File: config.mk
export PLATFORM = asap7
export DESIGN_NAME = memwb_arbiter
export DESIGN_NICKNAME = d
export VERILOG_FILES = /design/src/rtl/memwb_arbiter.sv
export SDC_FILE = /design/constraint.sdc
export NUM_CORES = 1
export LEC_CHECK = 0
export CORE_MARGIN = 1
export CORE_UTILIZATION = 35
export CORNER = TC
export CTS_CLUSTER_DIAMETER = 30
export CTS_CLUSTER_SIZE = 12
export DETAILED_ROUTE_END_ITERATION = 7
export DONT_BUFFER_PORTS = 1
export PLACE_DENSITY_LB_ADDON = 0.08
export SYNTH_ARGS = -nofsm -noshare
export SYNTH_HDL_FRONTEND = slang
export SYNTH_SLANG_ARGS = --single-unit
File: constraint.sdc
# times in ps, capacitances in fF
create_clock -name clk_i -period 655 [get_ports clk_i]
set_clock_uncertainty 15 [all_clocks]
set_input_delay 65.5 -clock clk_i [delete_from_list [all_inputs] [get_ports clk_i]]
set_output_delay 65.5 -clock clk_i [all_outputs]
set_load 0.5 [all_outputs]
File: src/rtl/memwb_arbiter.sv
// memwb_arbiter: two-master round-robin arbiter for the pipelined Wishbone B4 NOR memory bus.
// Outstanding transfers are drained before the bus changes hands so acks never reach the wrong master.
module memwb_arbiter #(
  parameter int ADDRBITS = 26,
  parameter int DATABITS = 16,
  parameter int MAXOUT   = 4,
  parameter int DRAINTMO = 255
) (
  input  logic                  clk_i,
  input  logic                  reset_ni,
  input  logic [1:0]            m_cyc_i,
  input  logic [1:0]            m_stb_i,
  input  logic [1:0]            m_we_i,
  input  logic [2*ADDRBITS-1:0] m_adr_i,
  input  logic [2*DATABITS-1:0] m_dat_i,
  output logic [DATABITS-1:0]   m_dat_o,
  output logic [1:0]            m_ack_o,
  output logic [1:0]            m_err_o,
  output logic [1:0]            m_stall_o,
  output logic                  s_cyc_o,
  output logic                  s_stb_o,
  output logic                  s_we_o,
  output logic [ADDRBITS-1:0]   s_adr_o,
  output logic [DATABITS-1:0]   s_dat_o,
  input  logic [DATABITS-1:0]   s_dat_i,
  input  logic                  s_ack_i,
  input  logic                  s_err_i,
  input  logic                  s_stall_i,
  output logic [1:0]            grant_o,
  output logic                  tmo_o
);
  localparam int CW = $clog2(MAXOUT + 1);
  localparam logic [15:0] TMO_LAST = 16'(DRAINTMO - 1);
  typedef enum logic [1:0] {IDLE, OWN, DRAIN} state_t;
  state_t state_q, state_d;
  logic owner_q, owner_d, last_q, last_d;
  logic [CW-1:0] cnt_q, cnt_d;
  logic [15:0] tmo_q, tmo_d;
  logic own, lim, acc, rsp, fwd;
  logic [1:0] sel;
  always_ff @(posedge clk_i or negedge reset_ni) begin
    if (!reset_ni) begin
      state_q <= IDLE;
      owner_q <= 1'b0;
      last_q  <= 1'b1;
      cnt_q   <= '0;
      tmo_q   <= '0;
    end else begin
      state_q <= state_d;
      owner_q <= owner_d;
      last_q  <= last_d;
      cnt_q   <= cnt_d;
      tmo_q   <= tmo_d;
    end
  end
  always_comb begin
    state_d = state_q;
    owner_d = owner_q;
    last_d  = last_q;
    cnt_d   = cnt_q + CW'(acc) - CW'(rsp);
    tmo_d   = '0;
    case (state_q)
      IDLE: if (|m_cyc_i) begin
        state_d = OWN;
        owner_d = &m_cyc_i ? ~last_q : m_cyc_i[1];
      end
      OWN: if (!m_cyc_i[owner_q]) begin
        state_d = cnt_d == '0 ? IDLE : DRAIN;
        last_d  = owner_q;
      end
      DRAIN: begin
        tmo_d = tmo_q + 16'd1;
        if (cnt_d == '0 || tmo_o) begin
          state_d = IDLE;
          cnt_d   = '0;
        end
      end
      default: state_d = IDLE;
    endcase
  end
  // Responses are only counted against real outstanding transfers; stray ones are dropped.
  always_comb begin
    own       = state_q == OWN;
    lim       = cnt_q == CW'(MAXOUT);
    sel       = owner_q ? 2'b10 : 2'b01;
    s_cyc_o   = state_q != IDLE;
    s_stb_o   = own & m_stb_i[owner_q] & ~lim;
    s_we_o    = m_we_i[owner_q];
    s_adr_o   = owner_q ? m_adr_i[2*ADDRBITS-1:ADDRBITS] : m_adr_i[ADDRBITS-1:0];
    s_dat_o   = owner_q ? m_dat_i[2*DATABITS-1:DATABITS] : m_dat_i[DATABITS-1:0];
    acc       = s_stb_o & ~s_stall_i;
    rsp       = (s_ack_i | s_err_i) & (cnt_q != '0);
    fwd       = own & m_cyc_i[owner_q] & (cnt_q != '0);
    m_ack_o   = fwd & s_ack_i ? sel : 2'b00;
    m_err_o   = fwd & s_err_i ? sel : 2'b00;
    m_stall_o = own ? ~sel | {2{s_stall_i | lim}} : 2'b11;
    m_dat_o   = s_dat_i;
    grant_o   = state_q == IDLE ? 2'b00 : sel;
    tmo_o     = state_q == DRAIN && tmo_q == TMO_LAST && !(rsp && cnt_q == CW'(1));
  end
endmodule

File: asap7_excerpts/config.mk
# Some lines of asap7/config.mk
# The design's config.mk overrides what is set with ?=.
export DONT_USE_CELLS          = *x1p*_ASAP7* *xp*_ASAP7*
export DONT_USE_CELLS          += SDF* ICG*
export MIN_ROUTING_LAYER       ?= M2
export MIN_CLK_ROUTING_LAYER   ?= M4
export MAX_ROUTING_LAYER       ?= M7
File: asap7_excerpts/tech.lef
# Some lines of asap7/lef/asap7_tech_1x_201209.lef
LAYER M2
  TYPE ROUTING ;
  DIRECTION HORIZONTAL ;
  WIDTH 0.018 ;
  PITCH 0.045 0.036 ;
END M2
LAYER M3
  TYPE ROUTING ;
  DIRECTION VERTICAL ;
  PITCH 0.036 ;
  WIDTH 0.018 ;
END M3
LAYER M4
  TYPE ROUTING ;
  DIRECTION HORIZONTAL ;
  PITCH 0.048 ;
  WIDTH 0.024 ;
END M4
LAYER M5
  TYPE ROUTING ;
  DIRECTION VERTICAL ;
  PITCH 0.048 ;
  WIDTH 0.024 ;
END M5
LAYER M6
  TYPE ROUTING ;
  DIRECTION HORIZONTAL ;
  PITCH 0.064 ;
  WIDTH 0.032 ;
END M6
LAYER M7
  TYPE ROUTING ;
  DIRECTION VERTICAL ;
  PITCH 0.064 ;
  WIDTH 0.032 ;
  TYPE ROUTING ;
  DIRECTION VERTICAL ;
END M7
# Some lines of asap7/lef/asap7sc7p5t_28_R_1x_220121a.lef
SITE asap7sc7p5t
  CLASS CORE ;
  SIZE 0.054 BY 0.270 ;
END asap7sc7p5t
File: asap7_excerpts/setRC.tcl
# Some lines of asap7/setRC.tcl
# kohm/um and fF/um, for estimates until the routed wires are extracted.
set_layer_rc -layer M2 -resistance 4.62311E-02 -capacitance 1.84542E-01
set_layer_rc -layer M3 -resistance 3.63251E-02 -capacitance 1.53955E-01
set_layer_rc -layer M4 -resistance 2.03083E-02 -capacitance 1.89434E-01
set_layer_rc -layer M5 -resistance 1.93005E-02 -capacitance 1.71593E-01
set_layer_rc -layer M6 -resistance 1.18619E-02 -capacitance 1.76146E-01
set_layer_rc -layer M7 -resistance 1.25311E-02 -capacitance 1.47030E-01
set_wire_rc -signal -resistance 3.23151E-02 -capacitance 1.73323E-01
set_wire_rc -clock -resistance 5.13971E-02 -capacitance 1.44549E-01
File: asap7_excerpts/cells.lib
/* Excerpt of the cell library that the flow read, with its values unchanged. It holds, for a
   selection of cell families, the type with the most instances after synthesis of the first run.
   Some cells of the worst setup path after layout of the first run are included. Some of that
   path's arcs have their delay table, with only the index points near the path's slews and loads.
   Further tables are examples, with their first few index points only. Units and nominal
   conditions, the same in each file, are given once. Other cells, attributes and tables are
   omitted. */
/* asap7/lib/NLDM/asap7sc7p5t_AO_RVT_TT_nldm_211120.lib.gz */
library (asap7sc7p5t_AO_RVT_TT_nldm_211120) {
  delay_model : table_lookup;
  capacitive_load_unit (1,ff);
  leakage_power_unit : "1pW";
  time_unit : "1ps";
  voltage_unit : "1V";
  nom_temperature : 25;
  nom_voltage : 0.7;
  operating_conditions (PVT_0P7V_25C) {
    process : 1;
    temperature : 25;
    voltage : 0.7;
  }
  cell (AO21x1_ASAP7_75t_R) {
    area : 0.08748;
    leakage_power () {
      value : 121.333;
    }
    pin (Y) {
      direction : output;
      function : "(A1 * A2) + (B)";
      max_capacitance : 46.08;
    }
    pin (A1) {
      direction : input;
      capacitance : 0.556025;
    }
    pin (A2) {
      direction : input;
      capacitance : 0.57002;
    }
    pin (B) {
      direction : input;
      capacitance : 0.570737;
    }
  }
}
/* asap7/lib/NLDM/asap7sc7p5t_INVBUF_RVT_TT_nldm_220122.lib.gz */
library (asap7sc7p5t_INVBUF_RVT_TT_nldm_211120) {
  lu_table_template (delay_template_7x7_x1) {
    variable_1 : input_net_transition;
    variable_2 : total_output_net_capacitance;
  }
  cell (BUFx2_ASAP7_75t_R) {
    area : 0.0729;
    leakage_power () {
      value : 136.426;
    }
    pin (Y) {
      direction : output;
      function : "A";
      max_capacitance : 92.16;
    }
    pin (A) {
      direction : input;
      capacitance : 0.534279;
    }
  }
  cell (INVx1_ASAP7_75t_R) {
    area : 0.04374;
    pin (Y) {
      direction : output;
      function : "!A";
      max_capacitance : 46.08;
      timing () {
        related_pin : "A";
        timing_sense : negative_unate;
        timing_type : combinational;
        cell_rise (delay_template_7x7_x1) {
          index_1 ("20, 40, 80");
          index_2 ("0.72, 1.44");
          values ( \
            "11.5932, 15.2686", \
            "15.6899, 20.6986", \
            "21.0838, 28.1233" \
          );
        }
      }
    }
    pin (A) {
      direction : input;
      capacitance : 0.619928;
    }
  }
}
/* asap7/lib/NLDM/asap7sc7p5t_SEQ_RVT_TT_nldm_220123.lib */
library (asap7sc7p5t_SEQ_RVT_TT_nldm_220123) {
  lu_table_template (delay_template_7x7) {
    variable_1 : input_net_transition;
    variable_2 : total_output_net_capacitance;
  }
  power_lut_template (passive_power_template_7x1) {
    variable_1 : input_transition_time;
  }
  cell (DFFASRHQNx1_ASAP7_75t_R) {
    area : 0.37908;
    leakage_power () {
      value : 288.555;
    }
    pin (QN) {
      direction : output;
      function : "IQN";
      max_capacitance : 46.08;
      timing () {
        related_pin : "CLK";
        timing_sense : non_unate;
        timing_type : rising_edge;
        cell_fall (delay_template_7x7) {
          index_1 ("20, 40, 80");
          index_2 ("2.88, 5.76");
          values ( \
            "72.3062, 85.7377", \
            "77.9739, 91.4094", \
            "86.1947, 99.6339" \
          );
        }
      }
    }
    pin (CLK) {
      direction : input;
      capacitance : 0.462899;
      internal_power () {
        when : "(!D * !RESETN * !SETN * !QN)";
        rise_power (passive_power_template_7x1) {
          index_1 ("5, 10, 20");
          values ( \
            "0.267014, 0.264108, 0.259228" \
          );
        }
      }
    }
    pin (D) {
      direction : input;
      capacitance : 0.561679;
    }
    pin (RESETN) {
      direction : input;
      capacitance : 0.73979;
    }
    pin (SETN) {
      direction : input;
      capacitance : 1.07945;
    }
    ff (IQN,IQNN) {
      clear : "!SETN";
      clocked_on : "CLK";
      next_state : "!D";
      preset : "!RESETN";
    }
  }
}
/* asap7/lib/NLDM/asap7sc7p5t_SIMPLE_RVT_TT_nldm_211120.lib.gz */
library (asap7sc7p5t_SIMPLE_RVT_TT_nldm_211120) {
  lu_table_template (delay_template_7x7_x1) {
    variable_1 : input_net_transition;
    variable_2 : total_output_net_capacitance;
  }
  power_lut_template (power_template_7x7_x1) {
    variable_1 : input_transition_time;
    variable_2 : total_output_net_capacitance;
  }
  cell (AND2x2_ASAP7_75t_R) {
    area : 0.08748;
    leakage_power () {
      value : 149.786;
    }
    pin (Y) {
      direction : output;
      function : "(A * B)";
      max_capacitance : 92.16;
      internal_power () {
        related_pin : "B";
        rise_power (power_template_7x7_x1) {
          index_1 ("5, 10, 20");
          index_2 ("1.44, 2.88");
          values ( \
            "0.175097, 0.183024", \
            "0.171715, 0.179555", \
            "0.165623, 0.170173" \
          );
        }
      }
    }
    pin (A) {
      direction : input;
      capacitance : 0.483326;
    }
    pin (B) {
      direction : input;
      capacitance : 0.526322;
    }
  }
  cell (OR4x1_ASAP7_75t_R) {
    area : 0.10206;
    pin (Y) {
      direction : output;
      function : "(A) + (B) + (C) + (D)";
      max_capacitance : 46.08;
      timing () {
        related_pin : "C";
        timing_sense : positive_unate;
        timing_type : combinational;
        cell_fall (delay_template_7x7_x1) {
          index_1 ("10, 20, 40, 80");
          index_2 ("2.88, 5.76, 11.52");
          values ( \
            "47.6996, 58.7343, 78.4318", \
            "49.7185, 60.7637, 80.4681", \
            "53.553, 64.5761, 84.3151", \
            "59.9944, 71.2785, 91.1183" \
          );
        }
      }
      timing () {
        related_pin : "D";
        timing_sense : positive_unate;
        timing_type : combinational;
        cell_fall (delay_template_7x7_x1) {
          index_1 ("10, 20, 40");
          index_2 ("0.72, 1.44");
          values ( \
            "37.6846, 41.7428", \
            "39.549, 43.6281", \
            "42.9612, 47.0284" \
          );
        }
      }
    }
    pin (A) {
      direction : input;
      capacitance : 0.596175;
    }
    pin (B) {
      direction : input;
      capacitance : 0.551855;
    }
    pin (C) {
      direction : input;
      capacitance : 0.547777;
    }
    pin (D) {
      direction : input;
      capacitance : 0.567232;
    }
  }
}
---- Yosys cells after proc, flatten, opt, wreduce, memory -nomap -nowiden ----
Cells that the tools add are included.
word-level totals
  register bits after elaboration ......... 23
operators by class
  bitwise operators ....................... 16
  reduce and logical (&&, ||, !) cells .... 14
  equal/unequal tests ..................... 8
  $lt $le $gt $ge ......................... 1
  multiplexer cells ....................... 22
  add/subtract/negate cells ............... 3
operators with widths
  cell                                                                           count
  16-bit two-way mux                                                             2
  26-bit two-way mux                                                             1
  2-bit two-way mux                                                              9
  16-bit by 1-bit adder with 16-bit output (second input constant)               1
  16-bit by 8-bit equality test with 1-bit output (second input constant)        1
  1-bit AND                                                                      8
  1-bit two-way mux                                                              7
  3-bit two-way mux                                                              2
  2-bit != test (second input constant)                                          3
  2-bit one-hot mux with 3 select lines                                          1
  2-bit AND reduction                                                            3
  1-bit NOT                                                                      4
  3-bit by 1-bit adder with 3-bit output                                         1
  3-bit by 1-bit equality test with 1-bit output (second input constant)         1
  3-bit equality test (second input constant)                                    1
  1-bit logical AND                                                              3
  3-bit zero test                                                                1
  3-bit AND reduction                                                            1
  3-bit nonzero test                                                             1
  3-bit by 1-bit subtractor with 3-bit output                                    1
  2-bit by 1-bit equality test with 1-bit output (second input constant)         1
  2-bit equality test (second input constant)                                    1
  2-bit zero test                                                                1
  1-bit by 2-bit less-than comparator with 1-bit output (second input constant)  1
  7 further kinds                                                                8

---- Longest topological paths before layout ----
Gate-level depths: netlist of the first run.
  depth in word-level cells ............... 11
  depth in mapped cells ................... 8

---- Worst setup path after synthesis of the first run ----
Ideal clock, no wire load.
  path type ............................... register to register
  start ................................... reg state_q[0]
  end ..................................... reg state_q[1]
  cell stages (with the launch flop) ...... 9
  arrival ................................. 307.0 ps
  setup time .............................. 8.8 ps
  path buffers ............................ 0
  path slack .............................. 324.2 ps
  cells stage by stage .................... DFFASRHQNx1 -> INVx1 -> AND2x2 -> AND5x1 -> OAI21x1 -> FAx1 -> XNOR2x2 -> OR2x2 -> OA31x2
between the ends
  cells in the longest elaborated chain, start to end .. 10
  elaborated cells on any way between the ends .. 19
ends and longest elaborated chain
  what                                                                                 RTL line  text
  start, declared                                                                      35        state_t state_q, state_d;
  start signal, assigned                                                               49        state_q <= state_d;
  2-bit by 1-bit equality test with 1-bit output                                       62, 83
  1-bit AND (2 in a row)                                                               87        s_stb_o = own & m_stb_i[owner_q] & ~lim;
  1-bit AND                                                                            91        acc = s_stb_o & ~s_stall_i;
  3-bit by 1-bit adder with 3-bit output                                               60        cnt_d = cnt_q + CW'(acc) - CW'(rsp);
  3-bit by 1-bit subtractor with 3-bit output                                          60
  3-bit zero test                                                                      68, 73
  2-bit two-way mux / 1-bit logical OR (equally long branches)                         68, 73
  2-bit two-way mux / 2-bit != test (equally long branches)                            -
  2-bit one-hot mux with 3 select lines / 3-bit AND reduction (equally long branches)  -
Several ways; a longest one is shown, not always the timed one. The select of a mux whose other input is x is not followed.
A chain may end at the register's enable or synchronous reset.

---- Worst setup path after layout of the first run ----
  start ................................... reg tmo_q[5]
  end ..................................... out tmo_o
between the ends
  cells in the longest elaborated chain, start to end .. 3
ends and longest elaborated chain
  what                                             RTL line  text
  start, declared                                  38        logic [15:0] tmo_q, tmo_d;
  start signal, assigned                           53        tmo_q <= tmo_d;
  16-bit by 8-bit equality test with 1-bit output  99        tmo_o = state_q == DRAIN && tmo_q == TMO_LAST && !(rsp && cnt_q == CW'(1));
  1-bit logical AND (2 in a row)                   99
  end, declared                                    30        output logic tmo_o
Every way passes these cells.

---- The excerpt's cells in the synthesized netlist of the first run ----
instances and area
  library cell                   count  area (µm²)
  AND2x2                         58     5.074
  AO21x1                         48     4.199
  BUFx2                          27     1.968
  DFFASRHQNx1                    23     8.719
  INVx1                          12     0.525
  OR4x1                          4      0.408
  types not in the excerpt (23)  79     8.252
  all cells                      251    29.145

---- Cell delays on the worst setup path of the routed design of the first run ----
With extracted wires. A load is pins plus wire; the timer also models wire resistance, so a delay can differ from the table's value at that load.
start of the path
  path type ............................... register to output
  clock arrival at the launching flip-flop .. 50.4 ps
arc by arc
  library cell  arc        transitions   wire delay to the input (ps)  slew at the input (ps)  output load (fF)  cell delay (ps)  output arrival (ps)
  DFFASRHQNx1   CLK -> QN  rise -> fall  0.0                           43.5                    3.25              80.2             130.6
  OR4x1         C -> Y     fall -> fall  0.5                           41.4                    3.48              55.8             186.9
  OR4x1         D -> Y     fall -> fall  0.5                           34.1                    0.67              41.6             229.1
  OR4x1         C -> Y     fall -> fall  0.1                           14.0                    3.47              50.6             279.7
  INVx1         A -> Y     fall -> rise  0.5                           33.9                    0.65              14.0             294.2
at the end point
  arrival ................................. 294.2 ps
  data required time ...................... 574.5 ps
  path slack .............................. 280.3 ps

==> impl_results.md, run 1 <==
* Peak VDD IR at 1779 uV
* # diodes at 0
* Top Usage Layer GRT: M2
* Worst EP required at 575 ps
* Worst hold path class: input pin to register
* Crit path time final at 374.7 ps
* M3 GRT Util at 10.80%
* Synth unique cells at 29
* Global-route wire length before repair at 1045 um
* Wire per inst at 2.203 um
* Fraction of layout cells with a size suffix above 1 at 33.07%
* Post-Synthesis Cells at 251
* Cts repair resizes at 0
* Critical Path Start Type: register
* Crit path DAT at 294 ps
* Setup ws final at 280.3 ps
* Pleak at 0.02088 uW
* WL final at 705 um
* Worst reg2reg path startpoint: owner_q
* Register Area at 8.719 sq um
* CP endpoint kind: primary output
* Buffers added on ports at 0
* TritonRoute pass-1 iters at 3
* Clk slew on worst S/H paths at 44 ps
* Worst-Skew Late Latency at 51 ps
* CTS root buf: BUFx2
* Warnings from Yosys at 1
* M3 wire length at 284 um
* Max Cap Viol at 0
* Final Max Slew Viols at 0
* Status: completed
* Final Hold Violating Endpoints at 0
* Rel. slew slack at 63.27%
* Core area at 80.83 sq um
* M4 Resource Use GR at 3.103%
* Pin count of the biggest net entering global routing at 51
* Hold depth at 2
* Area added between synthesis and finish at 5.704%
* I/O pin count at 181
* Final period utilization at 57.21%
* Num CTS Buffers at 3
* # DRC at 0
* CTS max path bufs at 2
* Final setup fails at 0
* M2 Usage GRT at 13.37%
* Slew @ Worst Pin at 117.5 ps
* Power density over cell area at 7597 mW/mm^2
* Seq/Total Area, Yosys at 29.91%
* GRT Total Usage at 6.458%
* Number of synthesized register bits at 23
* CTS tree: done
* HP Start: m_cyc_i[1]
* Final setup TNS at 0 ps
* Iteration-0 DRC Markers at 30
* Hpwl dp at 567.1 um
* Footprint of the multi-input gates at 17.89 sq um
* Post-Place Setup Slack at 279.0 ps
* Die area at 123.8 sq um
* Overflow after GRT at 0
* Reg2Reg Depth at 9
* Worst-path fanout max at 5
* Max Fclk at 2668 MHz
* Worst r2r dst: state_q[1]
* H-tree Lvls at 1
* DIE WIDTH at 11.13 um
* Die Ht at 11.13 um
* Final Net Count at 367
* CTS sink count at 23
* RSZ-0062 raised after global routing: no
* Vias in the first global route at 2,156
* # rows at 33
* Fillers at 395
* Hold EP: last_q
* Via density at 6.988
* Initial Utilization at 36.06%
* WS Path Type: register to primary output
* Syn avg cell area at 0.1161 sq um
* Routed wl M4 at 105 um
* RD Place Congestion at 0.5202
* Post-Syn Area at 29.15 sq um
* Worst R2R Setup Slack at 282 ps
* Wl on M2 at 235 um
* Routed via count at 2,236
* Detail Route Antenna Nets at 0
[sequential cells by signal, indices dropped and copies added (netlist names)]
signal and flops:
cnt_q 3, last_q 1, owner_q 1, state_q 2
tmo_q 16
[through the flow]
step | hold WS (ps) | total power [uW] | cells | utilization, % | area (sq um)
2_1_floorplan | 23.83 | 202.5 | 273 | - | 30.11
3_3_place_gp | 27.95 | 211.0 | 314 | 37.41 | 30.24
3_5_place_dp | 27.88 | 210.7 | 314 | 37.41 | 30.24
4_1_cts | 2.704 | 236.2 | 320 | 38.11 | 30.81
5_1_grt | 1.417 | 245.5 | 320 | 38.11 | 30.81
6_report | 3.245 | 234.0 | 320 | 38.11 | 30.81
[synth_stat cells, drive strengths merged]
cell type | instances | share of area, %
NAND3 | 1 | 0.55
OA21 | 3 | 1.1
AND4 | 3 | 1.1
NOR2 | 1 | 0.30
OAI22 | 1 | 0.50
AND2 | 58 | 17
FA | 1 | 0.70
NOR3 | 1 | 0.55
OR4 | 5 | 1.8
OR5 | 2 | 0.80
OA31 | 2 | 1.5
OA211 | 1 | 0.40
XNOR2 | 2 | 1.2
AND3 | 17 | 5.2
AO21 | 48 | 14
TIEHI | 1 | 0.15
AOI21 | 2 | 0.80
AND5 | 1 | 0.40
XOR2 | 3 | 1.7
OAI21 | 4 | 1.6
OR3 | 11 | 3.3
INV | 12 | 1.8
OR2 | 6 | 1.8
BUF | 27 | 6.8
NAND2 | 15 | 4.5
DFFASRHQN | 23 | 30
[where the power goes]
group | switching, uW | leakage (uW) | internal [uW]
clock | 13.8 | 0.000512 | 11.2
sequential | 11.5 | 0.00345 | 39.8
combinational | 74.1 | 0.0169 | 83.6
[cells by family (layout without fill, tap and decap cells)]
logic type | Yosys count | after routing | synth area share (%)
AOI/OAI and AO/OA | 61 | 61 | 20.26
xor gates and xnor gates | 5 | 5 | 2.801
adders and majority gates | 1 | 1 | 0.7004
buffers and inverters | 39 | 20 | 8.554
DFF | 23 | 23 | 29.91
other | 1 | 23 | 0.1501
and+or+nand+nor | 121 | 121 | 37.62
[worst max path at each step]
stage                from         end  slack (ps)  cells past startpoint
2_1_floorplan  state_q[0]  state_q[1]         324                      8
3_3_place_gp      owner_q  state_q[1]         281                      9
3_5_place_dp      owner_q  state_q[1]         279                      9
4_1_cts          tmo_q[5]       tmo_o         277                      4
5_1_grt          tmo_q[4]       tmo_o         265                      4
6_report         tmo_q[5]       tmo_o         280                      4
[cell type report]
type / count / area share (%)
tie cells: 23 / 3.266
well taps: 66 / 6.247
flip-flops and latches: 23 / 28.30
multi-input cells: 188 / 58.07
inverters: 12 / 1.704
clock buffers: 4 / 1.372
repair buffers: 4 / 1.041
[layer usage]
layer	share of wire, %	vias to the layer above
M1	-	812
M2	33	1137
M3	40	188
M4	15	97
M5	11	2
M6	0	0
M7	0	-
[cell usage in the layout (no fill, tap or decap)]
master,count
NOR2x1,1
NOR3x1,1
AOI21x1,2
TIEHIx1,23
NAND2x1,15
BUFx10,1
OA211x2,1
OR3x1,11
AND3x1,16
OA31x2,2
XNOR2x1,1
AND5x1,1
AND3x2,1
DFFASRHQNx1,23
OR4x2,1
OAI21x1,4
OAI22x1,1
AND2x2,58
INVx1,12
OA21x2,3
AND4x1,3
AO21x1,48
FAx1,1
OR5x1,2
XNOR2x2,1
XOR2x2,3
BUFx2,5
OR4x1,4
BUFx3,2
NAND3x1,1
OR2x2,6
[critical path, cell delays in order, from the launching register on]
cell and delay [ps]:
DFFASRHQNx1 80, OR4x1 56, OR4x1 42, OR4x1 51, INVx1 14
[what timing repair did]
item | in CTS | in global routing
setup buffers | 0 | 0
hold buffers | 2 | 0
endpoints found under the hold margin | 24 | 0
No activity file was read; power rests on OpenSTA's default activity.
==> run 2: changes to the inputs <==
Clock period 655 ps to 365 ps, I/O delays scaled along.
==> impl_results.md, run 2 (same netlist as run 1, synthesis figures left out) <==
* Status: completed
* Rel. slew slack at 65.90% (+2.6 points)
* CP endpoint kind: primary output
* WHS at 2.215 ps (-1.030 ps)
* Core area at 80.83 sq um (unchanged)
* Final Net Count at 378 (+3.0%)
* Biggest registers after layout: tmo_q (16), cnt_q (3), state_q (2)
* Placed insts at 317 (+0.96%)
* Max Fclk at 2884 MHz
* Slew @ Worst Pin at 109.1 ps (-8.410 ps)
* Via density at 6.843 (-2.1%)
* Iteration-0 DRC Markers at 26 (-13%)
* Largest reg by FF count: tmo_q
* Buffers added on ports at 0 (unchanged)
* DIE WIDTH at 11.13 um (unchanged)
* Tot Pwr at 429.3 uW (+83%)
* GRT Total Usage at 6.539% (+0.081 points)
* Finished Layout Cells at 331 (+3.4%)
* Setup Fix Bufs, Post-CTS at 0 (unchanged)
* Final core occ at 39.16% (+1.0 points)
* I/O pin count at 181 (unchanged)
* Clk slew on worst S/H paths at 42 ps (-2 ps)
* CTS sink count at 23 (unchanged)
* M3 wire length at 283 um (-0.35%)
* Worst reg2reg path startpoint: cnt_q[0]
* Worst EP required at 314 ps (-261 ps)
* Pleak at 0.02186 uW (+4.7%)
* Cts repair resizes at 0 (unchanged)
* Global-route wire length before repair at 1061 um (+1.5%)
* Vias in the first global route at 2,209 (+2.5%)
* CTS tree: done
* Hpwl dp at 569.8 um (+0.48%)
* Critical Path Start Type: register
* Initial Utilization at 36.06% (unchanged)
* RD Place Congestion at 0.5171 (-0.60%)
* WL final at 695 um (-1.4%)
* Crit path DAT at 295 ps (about the same)
* Most frequent cells in the layout: AND2x2, AO21x1, DFFASRHQNx1, TIEHIx1, AND3x1
* Num CTS Buffers at 3 (unchanged)
* Pin count of the biggest net entering global routing at 50 (-2.0%)
* Area added between synthesis and finish at 8.606%
* Hold_buf cts at 10 (+8)
* # DRC at 0 (unchanged)
* Detail Route Antenna Nets at 0 (unchanged)
* Most common cell after layout, fill and taps aside: AND2x2
* Wl on M2 at 233 um (-0.85%)
* Overflow after GRT at 0 (unchanged)
* Power density over cell area at 13,560 mW/mm^2 (+79%)
* Wire per inst at 2.100 um (-4.7%)
* Number of flip-flops under the largest register name at 16 (unchanged)
* Worst R2R Setup Slack at 28 ps (-254 ps)
* H-tree Lvls at 1 (unchanged)
* RSZ-0062 raised after global routing: no
* Worst-path fanout max at 5 (unchanged)
* Fillers at 433 (+9.6%)
* Final Max Slew Viols at 0 (unchanged)
* Max Cap Viol at 0 (unchanged)
* Worst r2r dst: state_q[1]
* Die area at 123.8 sq um (unchanged)
* Final period utilization at 95.00%
* WS Path Type: register to primary output
* Worst-Skew Late Latency at 50 ps (about the same)
* Die Ht at 11.13 um (unchanged)
* CTS root buf: BUFx2
* # rows at 33 (unchanged)
* Crit path time final at 346.8 ps
* Routed wl M4 at 103 um (-1.9%)
* TritonRoute pass-1 iters at 2 (-1)
* # diodes at 0 (unchanged)
* Fraction of layout cells with a size suffix above 1 at 35.85% (+2.8 points)
* Final setup TNS at 0 ps (unchanged)
* Final setup fails at 0 (unchanged)
* Worst hold path class: input pin to asynchronous set/reset pin
* Peak VDD IR at 3462 uV (+95%)
* Routed via count at 2,265 (+1.3%)
* CTS max path bufs at 2 (unchanged)
* Reg2Reg Depth at 7 (-2)
* Final Hold Violating Endpoints at 0 (unchanged)
## run 2: cell type report
class	count	area [sq um]	share of cell area [%]
Multi-Input combinational cell	188	17.89	56.52
Sequential cell	23	8.719	27.54
Tap cell	66	1.925	6.080
Timing Repair Buffer	15	1.166	3.685
Tie cell	23	1.006	3.178
Inverter	12	0.5249	1.658
Clock buffer	4	0.4228	1.336
## run 2: per-layer routing
layer / up-vias / GRT usage [%]
M6: 0 / 0.05225
M4: 96 / 3.005
M2: 1143 / 13.39
M1: 834 / -
M5: 2 / 4.579
M3: 190 / 11.47
M7: - / 0
## run 2: worst max-delay path by stage
stage | endpoint | slack (ps) | start | depth (start not counted)
6_report | tmo_o | 18 | tmo_q[5] | 4
5_1_grt | tmo_o | 7 | tmo_q[5] | 4
4_1_cts | tmo_o | 15 | tmo_q[5] | 4
3_5_place_dp | state_q[1] | 33 | cnt_q[0] | 8
3_3_place_gp | state_q[1] | 34 | cnt_q[0] | 8
2_1_floorplan | state_q[1] | 34 | state_q[0] | 8
## run 2: worst max-delay path: stages (launching register included)
cell,delay [ps]
DFFASRHQNx1,79
OR4x1,57
OR4x1,43
OR4x1,51
INVx1,15
## run 2: power breakdown
group	leakage (uW)	internal [uW]	total [uW]	switching (uW)
clock	0.000512	20.0	43.6	23.6
combinational	0.0179	159	299	140
sequential	0.00345	71.4	86.2	14.8
## run 2: through the flow
stage,setup WS (ps),cell area (sq um)
after floorplan,34.22,30.11
after detailed placement,32.81,30.50
after CTS,14.98,31.65
after global placement,34.21,30.50
final,18.25,31.65
after global routing,6.782,31.65
==> run 3: changes to the inputs <==
Settings changed: CELL_PAD_IN_SITES_DETAIL_PLACEMENT set to 1, CELL_PAD_IN_SITES_GLOBAL_PLACEMENT set to 1, CORE_MARGIN 1 to not set, CTS_BUF_LIST set to BUFx8_ASAP7_75t_R BUFx16f_ASAP7_75t_R.
==> impl_results.md, run 3 (same netlist as run 1, synthesis figures left out) <==
* Buffers added on ports at 0 (unchanged)
* Biggest registers after layout: tmo_q (16), cnt_q (3), state_q (2)
* Worst hold path class: input pin to register
* Max Fclk at 2929 MHz (+1.6%)
* Overflow after GRT at 0 (unchanged)
* Worst reg2reg path startpoint: cnt_q[0]
* Design area at 31.52 sq um (-0.41%)
* Wire per inst at 2.208 um (+5.2%)
* Final Max Slew Viols at 0 (unchanged)
* DIE WIDTH at 11.13 um (unchanged)
* Die area at 123.8 sq um (unchanged)
* Hold depth at 2
* Crit path time final at 341.4 ps (-5.344 ps)
* CTS max path bufs at 2 (unchanged)
* Crit-path cells: INVx1 -> OR3x1 -> AND5x1 -> OAI21x1 -> FAx1 -> XNOR2x2 -> OR2x2 -> OA31x2
* Critical path buffers and inverters at 1 (unchanged)
* Global-route wire length before repair at 1102 um (+3.9%)
* Delay-heaviest family, CP: simple AND/OR/NAND/NOR gates
* Placed Area at 30.50 sq um (unchanged)
* Final Hold Violating Endpoints at 0 (unchanged)
* Initial Utilization at 36.06% (unchanged)
* CTS tree: done
* Power density over cell area at 13,920 mW/mm^2 (+2.6%)
* Status: completed
* Routed via count at 2,251 (-0.62%)
* Most common cell after layout, fill and taps aside: AND2x2
* I/O pin count at 181 (unchanged)
* CTS sink count at 23 (unchanged)
* Vias in the first global route at 2,221 (+0.54%)
* CP max stage delay at 81 ps (+2 ps)
* Critical Path Start Type: register
* Worst EP required at 390 ps (+77 ps)
* Reg2Reg Depth at 8 (+1)
* GRT Total Usage at 6.878% (+0.34 points)
* Fraction of layout cells with a size suffix above 1 at 34.87% (-0.98 points)
* TritonRoute pass-1 iters at 3 (+1)
* Most frequent cells in the layout: AND2x2, AO21x1, DFFASRHQNx1, TIEHIx1, AND3x1
* Hold EP: state_q[0]
* Iteration-0 DRC Markers at 42 (+62%)
* Final setup fails at 0 (unchanged)
* Core area at 80.83 sq um (unchanged)
* Critical path's slowest cell: DFFASRHQNx1
* # diodes at 0 (unchanged)
* Detail Route Antenna Nets at 0 (unchanged)
* Pin count of the biggest net entering global routing at 45 (-10%)
* CTS root buf: BUFx8
* Die Ht at 11.13 um (unchanged)
* RD Place Congestion at 0.5104 (-1.3%)
* Rel. slew slack at 66.06% (+0.16 points)
* HP Start: m_cyc_i[1]
* CP endpoint kind: register
* Max Cap Viol at 0 (unchanged)
* Peak VDD IR at 2971 uV (-14%)
* Worst R2R Setup Slack at 24 ps (-5 ps)
* Crit path DAT at 367 ps (+71 ps)
* Pleak at 0.02178 uW (-0.35%)
* Num CTS Buffers at 3 (unchanged)
* Largest reg by FF count: tmo_q
* Hpwl dp at 602 um (+5.7%)
* Via density at 6.884 (+0.60%)
* # rows at 33 (unchanged)
* Worst-path fanout max at 5 (unchanged)
* Area added between synthesis and finish at 8.156%
* Number of flip-flops under the largest register name at 16 (unchanged)
* # DRC at 0 (unchanged)
* WL final at 722 um (+3.9%)
* Slew @ Worst Pin at 108.6 ps (-0.5072 ps)
* Final Net Count at 374 (-1.1%)
* H-tree Lvls at 1 (unchanged)
* Final setup TNS at 0 ps (unchanged)
* WS Path Type: register to register
* Worst r2r dst: state_q[1]
* Clk slew on worst S/H paths at 17 ps (-25 ps)
* RSZ-0062 raised after global routing: no
* Final period utilization at 93.54% (-1.5 points)
* Worst-Skew Late Latency at 46 ps (-4 ps)
[run 3: changes by cell type in the layout (fill, tap and decap cells not counted), sizes merged]
cell	before	now
BUF	19	14
INV	12	13
[run 3: stage by stage]
stage                     hold slack (ps)  worst slack, ps  utilization, %  cells  power (uW)
after floorplan                    -5.168            34.22               -    273       363.3
after global placement             -2.197            32.61           37.73    317       386.2
after detailed placement           -2.530            25.66           37.73    317       385.7
after CTS                          0.3439            22.80           39.00    327       445.2
after global routing               0.5644            11.37           39.00    327       461.9
final                               1.094            23.59           39.00    327       438.6
[run 3: routing by layer]
layer	track usage [%]	routed length (um)
M6	0.05225	0
M5	5.224	80
M2	14.29	251
M7	0	0
M4	3.168	101
M3	11.60	288
[run 3: worst max path at each step]
stage	startpoint	end	slack [ps]	depth (start not counted)
after floorplan	state_q[0]	state_q[1]	34	8
after global placement	cnt_q[0]	state_q[1]	33	8
after detailed placement	cnt_q[0]	state_q[1]	26	8
after CTS	cnt_q[0]	state_q[1]	23	8
after global routing	state_q[1]	state_q[1]	11	7
final	cnt_q[0]	state_q[1]	24	8
[run 3: what timing repair did]
item                      in CTS  in global routing
hold buffers                   6                  0
setup buffers                  0                  0
resized for setup              0                  0
hold endpoints to repair      25                  0
[run 3: worst register-to-register path, stage delays in order (launching register included)]
cell and delay (ps):
DFFASRHQNx1 81, INVx1 32, OR3x1 23, AND5x1 49, OAI21x1 17, FAx1 28
XNOR2x2 44, OR2x2 24, OA31x2 23
[run 3: report_power, final]
part / leakage, uW / internal (uW) / switching [uW]
sequential: 0.00345 / 72.2 / 17.3
clock: 0.000767 / 28.8 / 24.3
combinational: 0.0176 / 157 / 139
[run 3: area by class of cell]
type	count	area (sq um)
clock buffers	3	0.5249
clock inverters	1	0.05832
fillers	526	49.31
inverters	12	0.5249
multi-input cells	188	17.89
flip-flops and latches	23	8.719
well taps	66	1.925
tie cells	23	1.006
repair buffers	11	0.8748
